### config.mk
export PLATFORM = ihp-sg13g2
export DESIGN_NAME = tour_distance_acc
export DESIGN_NICKNAME = d
export VERILOG_FILES = /design/src/rtl/tour_pkg.sv /design/src/rtl/tour_distance_acc_sat_accum.sv /design/src/rtl/tour_distance_acc.sv
export SDC_FILE = /design/constraint.sdc
export NUM_CORES = 1
export LEC_CHECK = 0
export ABC_AREA = 0
export BUFFER_PORTS_ARGS = -buffer_cell sg13g2_buf_2
export CORE_AREA = 20 20 195 198
export CTS_CLUSTER_SIZE = 6
export DETAILED_ROUTE_END_ITERATION = 16
export DIE_AREA = 0 0 215 218
export MAX_ROUTING_LAYER = Metal4
export PLACE_DENSITY = 0.95
export SLEW_MARGIN = 40
export SYNTH_ARGS = -nofsm -noshare
export SYNTH_HDL_FRONTEND = slang
export SYNTH_HIERARCHICAL = 1
export SYNTH_SLANG_ARGS = --single-unit
### constraint.sdc
create_clock -name clk -period 2.4 [get_ports clk]
set_clock_uncertainty 0.15 [all_clocks]
set_input_delay 0.12 -clock clk [delete_from_list [all_inputs] [get_ports clk]]
set_output_delay 0.12 -clock clk [all_outputs]
set_load 0.02 [all_outputs]
### src/rtl/tour_pkg.sv
// tour_pkg: shared types and defaults for the tour-length evaluator.
//   state_t    - controller states (IDLE, CHECK, ISSUE, DRAIN, DONE)
//   *_DEF      - default parameter values for the evaluator
//   pack_addr  - forms the distance-ROM address {city_a, city_b}
package tour_pkg;

    localparam int N_GENES_DEF = 15;
    localparam int GENE_W_DEF  = 10;
    localparam int CITY_W_DEF  = 4;
    localparam int DIST_W_DEF  = 10;
    localparam int SUM_W_DEF   = 12;
    localparam int ROM_LAT_DEF = 1;

    typedef enum logic [2:0] {
        IDLE  = 3'd0,
        CHECK = 3'd1,
        ISSUE = 3'd2,
        DRAIN = 3'd3,
        DONE  = 3'd4
    } state_t;

    // City a lands in the upper city_w bits, city b in the lower ones.
    // Works for city indices up to 16 bits wide; callers truncate to 2*city_w.
    function automatic logic [31:0] pack_addr(input logic [15:0] a,
                                              input logic [15:0] b,
                                              input int          city_w);
        pack_addr = (32'(a) << city_w) | 32'(b);
    endfunction

endpackage

### src/rtl/tour_distance_acc_sat_accum.sv
// sat_accum: saturating accumulator with sticky overflow.
//   clk, rst_n - clock, asynchronous active-low reset
//   clr        - synchronous clear of sum and ovf (wins over en)
//   en         - add din to sum this cycle
//   din        - addend, DIST_W bits
//   sum        - running total, clamps at all-ones
//   ovf        - set once the total has clamped; stays set until clr
module sat_accum
    import tour_pkg::*;
#(
    parameter int DIST_W = DIST_W_DEF,
    parameter int SUM_W  = SUM_W_DEF
) (
    input  logic              clk,
    input  logic              rst_n,
    input  logic              clr,
    input  logic              en,
    input  logic [DIST_W-1:0] din,
    output logic [SUM_W-1:0]  sum,
    output logic              ovf
);

    // One extra bit catches the carry out of the SUM_W range.
    logic [SUM_W:0] wide;
    assign wide = {1'b0, sum} + (SUM_W+1)'(din);

    always_ff @(posedge clk or negedge rst_n) begin
        if (!rst_n) begin
            sum <= '0;
            ovf <= 1'b0;
        end else if (clr) begin
            sum <= '0;
            ovf <= 1'b0;
        end else if (en) begin
            if (wide[SUM_W]) begin
                // Once clamped, any further add carries out again, so the sum stays pinned.
                sum <= '1;
                ovf <= 1'b1;
            end else begin
                sum <= wide[SUM_W-1:0];
            end
        end
    end

endmodule

### src/rtl/tour_distance_acc.sv
// tour_distance_acc: sums the leg lengths of one chromosome (tour) by
// walking consecutive city pairs through an external pipelined distance ROM.
//   clk, rst_n  - clock, asynchronous active-low reset
//   start       - request; taken only when busy is low
//   closed_tour - sampled with start; 1 adds the return leg last->first
//   in          - packed chromosome, slot i = in[i*GENE_W +: GENE_W]
//   rom_en      - ROM read strobe, one leg per cycle
//   rom_addr    - {city_a, city_b}
//   rom_data    - leg length, valid ROM_LAT cycles after rom_en
//   out         - tour length, held from done until the next accepted start
//   done        - one-cycle completion pulse
//   busy        - high from the cycle after an accepted start through done
//   ovf, err    - saturation / invalid-gene flags, valid with done
//   dout_debug  - last leg length accumulated
//
// Handshake: start is a request with busy as its inverted ready. A start seen
// while busy is high is dropped without any effect; there is no queueing.
module tour_distance_acc
    import tour_pkg::*;
#(
    parameter int N_GENES = N_GENES_DEF,
    parameter int GENE_W  = GENE_W_DEF,
    parameter int CITY_W  = CITY_W_DEF,
    parameter int DIST_W  = DIST_W_DEF,
    parameter int SUM_W   = SUM_W_DEF,
    parameter int ROM_LAT = ROM_LAT_DEF
) (
    input  logic                      clk,
    input  logic                      rst_n,
    input  logic                      start,
    input  logic                      closed_tour,
    input  logic [N_GENES*GENE_W-1:0] in,
    output logic                      rom_en,
    output logic [2*CITY_W-1:0]       rom_addr,
    input  logic [DIST_W-1:0]         rom_data,
    output logic [SUM_W-1:0]          out,
    output logic                      done,
    output logic                      busy,
    output logic                      ovf,
    output logic                      err,
    output logic [DIST_W-1:0]         dout_debug
);

    localparam int CNT_W = $clog2(N_GENES + 1);

    state_t            state, state_nx;
    logic [GENE_W-1:0] genes [N_GENES];
    logic              closed_q;
    logic [CNT_W-1:0]  legs, issue_cnt, ret_cnt;
    logic [ROM_LAT-1:0] vpipe;
    logic              start_ok, gene_bad, last_issue, ret_vld;
    logic [CITY_W-1:0] city_a, city_b;
    logic [SUM_W-1:0]  acc;
    logic              acc_ovf;

    assign start_ok   = (state == IDLE) && start;
    assign legs       = closed_q ? CNT_W'(N_GENES) : CNT_W'(N_GENES - 1);
    assign last_issue = (issue_cnt == legs - 1'b1);
    // Oldest stage of the valid pipe marks the cycle rom_data belongs to us.
    assign ret_vld    = vpipe[ROM_LAT-1];

    assign busy   = (state != IDLE);
    assign done   = (state == DONE);
    assign rom_en = (state == ISSUE);
    assign rom_addr = rom_en ? (2*CITY_W)'(pack_addr(16'(city_a), 16'(city_b), CITY_W))
                             : '0;

    // Validity uses the full gene slot, not just the city-index bits.
    always_comb begin
        gene_bad = 1'b0;
        for (int i = 0; i < N_GENES; i++) begin
            if ({1'b0, genes[i]} >= (GENE_W+1)'(N_GENES)) gene_bad = 1'b1;
        end
    end

    // Leg k pairs slot k with slot k+1; the closing leg wraps to slot 0.
    always_comb begin
        city_a = '0;
        city_b = '0;
        for (int i = 0; i < N_GENES; i++) begin
            if (issue_cnt == CNT_W'(i)) begin
                city_a = genes[i][CITY_W-1:0];
                city_b = genes[(i + 1) % N_GENES][CITY_W-1:0];
            end
        end
    end

    always_comb begin
        state_nx = state;
        case (state)
            IDLE:    if (start) state_nx = CHECK;
            CHECK:   state_nx = gene_bad ? DONE : ISSUE;
            ISSUE:   if (last_issue) state_nx = DRAIN;
            DRAIN:   if (ret_cnt == legs) state_nx = DONE;
            DONE:    state_nx = IDLE;
            default: state_nx = IDLE;
        endcase
    end

    always_ff @(posedge clk or negedge rst_n) begin
        if (!rst_n) begin
            state      <= IDLE;
            closed_q   <= 1'b0;
            issue_cnt  <= '0;
            ret_cnt    <= '0;
            vpipe      <= '0;
            err        <= 1'b0;
            ovf        <= 1'b0;
            out        <= '0;
            dout_debug <= '0;
            for (int i = 0; i < N_GENES; i++) genes[i] <= '0;
        end else begin
            state <= state_nx;
            vpipe <= (vpipe << 1) | ROM_LAT'(rom_en);

            if (start_ok) begin
                for (int i = 0; i < N_GENES; i++) genes[i] <= in[i*GENE_W +: GENE_W];
                closed_q  <= closed_tour;
                issue_cnt <= '0;
                ret_cnt   <= '0;
                err       <= 1'b0;
                ovf       <= 1'b0;
                out       <= '0;
            end

            if (state == CHECK && gene_bad) err <= 1'b1;
            if (state == ISSUE) issue_cnt <= issue_cnt + 1'b1;

            if (ret_vld) begin
                ret_cnt    <= ret_cnt + 1'b1;
                dout_debug <= rom_data;
            end

            // Publish results as DONE is entered so they are valid with done.
            if (state != DONE && state_nx == DONE) begin
                out <= acc;
                ovf <= acc_ovf;
            end
        end
    end

    sat_accum #(
        .DIST_W (DIST_W),
        .SUM_W  (SUM_W)
    ) u_acc (
        .clk   (clk),
        .rst_n (rst_n),
        .clr   (start_ok),
        .en    (ret_vld),
        .din   (rom_data),
        .sum   (acc),
        .ovf   (acc_ovf)
    );

endmodule

== Word-level counts from Yosys, hierarchy flattened ==
Index checks and enable logic that the tools add are counted.

* Register bits: 200
* Word-level logic and storage cells: 146

* Add/subtract/negate cells: 4
* $lt $le $gt $ge: 15
* Equality and inequality tests: 22
* Muxes and demuxes: 66
* Bitwise gates (word level): 1
* Reductions and logical operators: 12

{| class="wikitable"
|+ Operator list
! cell !! count
|-
| 10-bit by 4-bit >= comparator with 1-bit output (second input constant) || 15
|-
| 4-bit 2-to-1 mux || 33
|-
| 12-bit 2-to-1 mux || 5
|-
| 4-bit == test (second input constant) || 7
|-
| 1-bit 2-to-1 mux || 22
|-
| 4-bit by 3-bit == test with 1-bit output (second input constant) || 4
|-
| 12-bit by 10-bit adder with 13-bit output || 1
|-
| 3-bit 2-to-1 mux || 4
|-
| 3-bit one-hot mux with 4 select lines || 1
|-
| 2-bit nonzero test || 5
|-
| 4-bit by 1-bit adder with 4-bit output (second input constant) || 2
|-
| 4-bit by 2-bit == test with 1-bit output (second input constant) || 2
|-
| 4-bit == test || 2
|-
| 8-bit 2-to-1 mux || 1
|-
| 8-bit by 4-bit OR with 8-bit output || 1
|-
| 3-bit by 2-bit == test with 1-bit output (second input constant) || 2
|-
| 3-bit == test (second input constant) || 2
|-
| 4-bit by 1-bit == test with 1-bit output (second input constant) || 1
|-
| 4-bit zero test || 1
|-
| 3-bit by 1-bit == test with 1-bit output (second input constant) || 1
|-
| 1-bit logical AND || 3
|-
| 3-bit zero test || 1
|-
| 3-bit != test (second input constant) || 1
|-
| 3-bit nonzero test || 1
|-
| 2 further kinds || 2
|}

== Depth between registers and ports, before layout ==
* Depth in word-level cells: 21
* Mapped depth: 10

== Cells and area by module ==
The synthesis kept the hierarchy.

{| class="wikitable"
|+ Modules (own cells, without submodules)
! module !! times used !! cells an instance !! area each (um^2)
|-
| tour_distance_acc || 1 || 699 || 15947.2
|-
| sat_accum || 1 || 156 || 2052.0
|}

== Worst setup path before layout ==
No wires, ideal clock.

* Path type: register -> register
* Start: reg genes[48] in the netlist's numbering
* End: reg out[3]
* Arrival time: 1.250 ns
* Path slack: 0.877 ns
* Cell stages (with the launch flop): 9
* Path buffers: 2
* Period minus slack after synthesis: 1.523 ns
* Cell sequence: dfrbpq_1 nor4_2 nand4_1 nor4_2 nand4_1 o21ai_1 buf_4 buf_16 mux2_1

* Cells in the longest elaborated chain, start to end: 11
* Elaborated cells on any way between the ends: 12
* Classes of those cells: 1 x order compare; 1 x eq/ne; 8 x mux; 2 x reduce/logical

{| class="wikitable"
|+ RTL lines
! what !! RTL line !! text
|-
| start, declared || tour_distance_acc.sv:47 || <nowiki>logic [GENE_W-1:0] genes [N_GENES];</nowiki>
|-
| 10-bit by 4-bit >= comparator with 1-bit output * || tour_distance_acc.sv:72 || <nowiki>if ({1'b0, genes[i]} >= (GENE_W+1)'(N_GENES)) gene_bad = 1'b1;</nowiki>
|-
| 1-bit 2-to-1 mux * (5 in series) || tour_distance_acc.sv:72 ||
|-
| 3-bit 2-to-1 mux * || tour_distance_acc.sv:92 || <nowiki>CHECK: state_nx = gene_bad ? DONE : ISSUE;</nowiki>
|-
| 3-bit one-hot mux with 4 select lines * || tour_distance_acc.sv:90 || <nowiki>case (state)</nowiki>
|-
| 3-bit == test * || tour_distance_acc.sv:135 || <nowiki>if (state != DONE && state_nx == DONE) begin</nowiki>
|-
| 1-bit logical AND * || tour_distance_acc.sv:135 ||
|-
| 12-bit 2-to-1 mux / 2-bit nonzero test (equally long branches) || - ||
|-
| end signal, assigned || tour_distance_acc.sv:109 || <nowiki>out <= '0;</nowiki>
|-
| end signal, assigned || tour_distance_acc.sv:123 || <nowiki>out <= '0;</nowiki>
|-
| end signal, assigned || tour_distance_acc.sv:136 || <nowiki>out <= acc;</nowiki>
|-
| end, declared || tour_distance_acc.sv:36 || <nowiki>output logic [SUM_W-1:0] out,</nowiki>
|}

Every way passes the cells marked *; elsewhere a longest branch is shown, timed or not.
A chain may end at the register's enable or synchronous reset.

== Worst setup path in the final report ==
* Start: reg issue_cnt[0]
* End: out rom_addr[5]

* Cells in the longest elaborated chain, start to end: 18
* Elaborated cells on any way between the ends: 32
* Classes of those cells: 14 x eq/ne; 16 x mux; 1 x bitwise; 1 x reduce/logical

{| class="wikitable"
|+ RTL lines
! what !! RTL line !! text
|-
| start, declared || tour_distance_acc.sv:49 || <nowiki>logic [CNT_W-1:0] legs, issue_cnt, ret_cnt;</nowiki>
|-
| start signal, assigned || tour_distance_acc.sv:127 || <nowiki>if (state == ISSUE) issue_cnt <= issue_cnt + 1'b1;</nowiki>
|-
| 4-bit zero test || tour_distance_acc.sv:81 || <nowiki>if (issue_cnt == CNT_W'(i)) begin</nowiki>
|-
| 4-bit 2-to-1 mux (14 in series) || tour_distance_acc.sv:81 ||
|-
| 4-bit 2-to-1 mux * || tour_distance_acc.sv:81 ||
|-
| 8-bit by 4-bit OR with 8-bit output * || tour_pkg.sv:27 || <nowiki>pack_addr = (32'(a) << city_w) | 32'(b);</nowiki>
|-
| 8-bit 2-to-1 mux * || tour_distance_acc.sv:65 || <nowiki>assign rom_addr = rom_en ? (2*CITY_W)'(pack_addr(16'(city_a), 16'(city_b), CITY_W))</nowiki>
|-
| end, declared || tour_distance_acc.sv:34 || <nowiki>output logic [2*CITY_W-1:0] rom_addr,</nowiki>
|}

Marks and branches as above.

==> summary.md <==
| Metric | Value |
|---|---|
| Multi-input logic area | `7590 um2` |
| Ys flop type | `dfrbpq_1` |
| Core Box Area | `30400 um2` |
| Routed length per instance | `39.9 um` |
| FF-to-FF setup slack | `about 0.3 ns` |
| Cell chosen for the clock root | `buf_8` |
| Outcome | `finished with violations` |
| Critical-path cell list | `buf_1, inv_1, buf_1, nor3_1, a22oi_1, a21oi_1, nor2_1, a21oi_1, buf_2` |
| Slew HR | `0.857` |
| Mapped Cells | `roughly 860` |
| DP HPWL | `31300 um` |
| Net Sw Frac | `0.215` |
| Synthesized area | `18000 um2` |
| Max rail drop VDD | `5.47 mV` |
| Clock power share | `0.305` |
| GP Congestion | `0.769` |
| Period utilisation layout | `0.940` |
| Largest area contributor in the netlist | `dfrbpq_1` |
| Rows | `46` |
| Worst EP arrival | `1.98 ns` |
| Combinational share of power | `0.131` |
| Syn_nets | `just over 1000` |
| Synth warn | `4` |
| Reg area | `9800 um2` |
| Die W | `215 um` |
| Latest clock arrival within the worst-skew pair | `0.38 ns` |
| Worst EP required | `2.13 ns` |
| Synth-to-layout area growth | `35.1%` |
| First-pass GRT wire length | `78400 um` |
| # port buffers | `198` |
| Critical Path Sink Type | `output port` |
| Total track usage | `0.206` |
| Drt total wl | `roughly 53000 um` |
| Min Tclk post-route | `around 2.3 ns` |
| Initial DRC Count | `923` |
| Max Slew Vio Count | `0` |
| Final ANT Viol Nets | `0` |
| Number of global-route vias before repair | `9503` |
| Most frequent cell after synthesis | `dfrbpq_1` |
| TritonCTS Buffers | `49` |
| Die Footprint | `46900 um2` |
| Area share of the largest cell type after synthesis | `0.544` |
| Endpoints failing hold | `0` |
| H-tree depth | `5` |
| Global route overflow | `0` |
| Top cells by area, synth | `dfrbpq_1 54%, mux2_1 19%, o21ai_1 2.5%` |
| Drt pass-1 iters | `5` |
| Setup TNS | `0 ns` |
| Vias per cell | `7.18` |
| Post-Syn Area per Cell | `21.1 um2` |
| CTS tree | `built` |
| # DRC | `0` |
| Max_cap viols | `0` |
| Sequential share of power | `0.563` |
| Initial Utilization | `0.593` |
| Die Height | `approximately 220 um` |
| Post-synthesis sequential area ratio | `0.544` |
| Worst-path clk slew | `0.04 ns` |
| IO Pins | `199` |
| Proportion of layout cells with a drive suffix above 1 | `0.205` |
| Crit Path Category | `reg -> out` |
| Unique masters post-synth | `32` |
| Initial antenna violation count | `0` |
| Hold crit path type | `in -> reg` |
| Final setup violation count | `0` |
| Failing checks | `fanout limit` |
| # diodes | `0` |
| Synth top cells by count | `200 x dfrbpq_1, 192 x mux2_1, 50 x o21ai_1, 43 x nor2_1, 37 x a22oi_1` |
| Critical Path Source Type | `flip-flop` |
| Static Leak | `642 nW` |
| Slowest-stage cell, CP | `dfrbpq_1` |
| Max incr delay on CP | `approximately 0.27 ns` |
| Actual slew at the worst max-slew pin | `0.358 ns` |
| RSZ-0062 raised after global routing | `false` |
| Post-CTS sizing | `0` |
| CP max FO | `8` |
| P_int | `8.11 mW` |
| #FFs+latches synth | `200` |
| Fill cell count | `920` |
| Switch Pwr | `2.21 mW` |
| Largest net degree at the start of global routing | `17` |
| Fmax | `443 MHz` |
| Tot Pwr | `10.3 mW` |
| Pwr per Cell Area | `between 400 and 500 nW/um2` |
| CTS Buffer Depth | `3` |
| Fin nets | `approximately 1500` |
| Max-fanout violation count | `1` |
| DR vias | `between 9000 and 10000` |
| N_taps | `0` |
| CTS sink count | `200` |
==> state kept, by name, summed over array words and instances, names as in the netlist <==
signal      flops
u_acc/sum      12
state           3
ovf             1
err             1
ret_vld         1
genes         150
closed_q        1
dout_debug     10
out            12
ret_cnt         4
u_acc/ovf       1
issue_cnt       4
==> power by group through the flow <==
stage	registers, mW	logic (mW)	clock network [mW]
floorplan	5.59	0.773	0
global placement	5.70	1.04	0
detailed placement	5.74	1.06	0
CTS	5.72	1.25	3.02
global route	5.85	1.43	3.26
finish	5.81	1.36	3.15
==> through the flow <==
stage / util / cell area [um2] / worst slack [ns] / hold slack (ns) / std cells
final: 0.800 / 24300 / 0.145 / 0.144 / 1335
after floorplan: - / 18000 / 0.877 / 0.0656 / 855
after CTS: 0.799 / 24300 / 0.226 / 0.116 / 1331
after global placement: 0.661 / 20100 / 0.396 / 0.125 / 1111
after global routing: 0.800 / 24300 / 0.0311 / 0.131 / 1335
after detailed placement: 0.661 / 20100 / 0.304 / 0.141 / 1111
==> worst max-delay path: cells and delay by family (launching register included) <==
kind | cells | cell delay (ns)
AO/OA/AOI/OAI | 3 | 0.38
buffers and inverters | 4 | 0.70
flip-flops | 1 | 0.27
AND/OR/NAND/NOR | 2 | 0.27
==> cell usage in the layout (no fill, tap or decap), drive strengths merged, types with 5 or more instances in the layout <==
master / count
a21o: 9
a21oi: 31
a221oi: 14
a22oi: 37
and2: 26
buf: 355
dfrbpq: 200
dlygate4sd3: 163
inv: 28
mux2: 197
nand2: 35
nand2b: 16
nand3: 21
nand4: 29
nor2: 43
nor2b: 15
nor3: 15
nor4: 26
o21ai: 50
or2: 5
xnor2: 6
==> kinds of logic after synthesis <==
kind of cell | count (synthesis) | synth area share
xor gates and xnor gates | 9 | 0.00726
muxes | 200 | 0.205
AOI/OAI and AO/OA | 141 | 0.0811
and+or+nand+nor | 239 | 0.128
DFF | 200 | 0.544
buffers and inverters | 66 | 0.0342
==> final timing paths <==
| path | start | end | cells after the start |
|---|---|---|---|
| setup / recovery | issue_cnt[0]$_DFFE_PN0P_ | rom_addr[5] | 9 |
| hold / removal | in[2] | genes[142]$_DFFE_PN0P_ | 3 |
| setup reg to reg | genes[85]$_DFFE_PN0P_ | out[7]$_DFFE_PN0P_ | 8 |
| hold reg to reg | dout_debug[2]$_DFFE_PN0P_ | dout_debug[2]$_DFFE_PN0P_ | 1 |
| max in group asynchronous | rst_n | genes[116]$_DFFE_PN0P_ | 6 |
| min in group asynchronous | rst_n | genes[26]$_DFFE_PN0P_ | 3 |
==> layer usage <==
layer / wire (um) / global-route usage / up-vias / part of all wire
Metal3: 21100 / 0.207 / 714 / 0.39
Metal2: 26600 / 0.388 / 4608 / 0.50
Metal4: 5620 / 0.0231 / 0 / 0.11
Metal1: - / - / 4264 / -
Metal5: 0 / - / - / 0
==> what timing repair did <==
item / CTS / global route
setup buffers: 0 / 4
endpoints found under the hold margin: 172 / 0
hold buffers: 163 / 0
endpoints found under the setup margin: 0 / 3
==> cell type report <==
class                      count  area share
clock buffer                  49      0.0619
clock inverter                 8     0.00179
inverter                      20     0.00448
multi-input combinational    589       0.312
sequential                   200       0.403
timing repair buffer         469       0.217
Note: power is estimated with default switching activity, not from simulation.
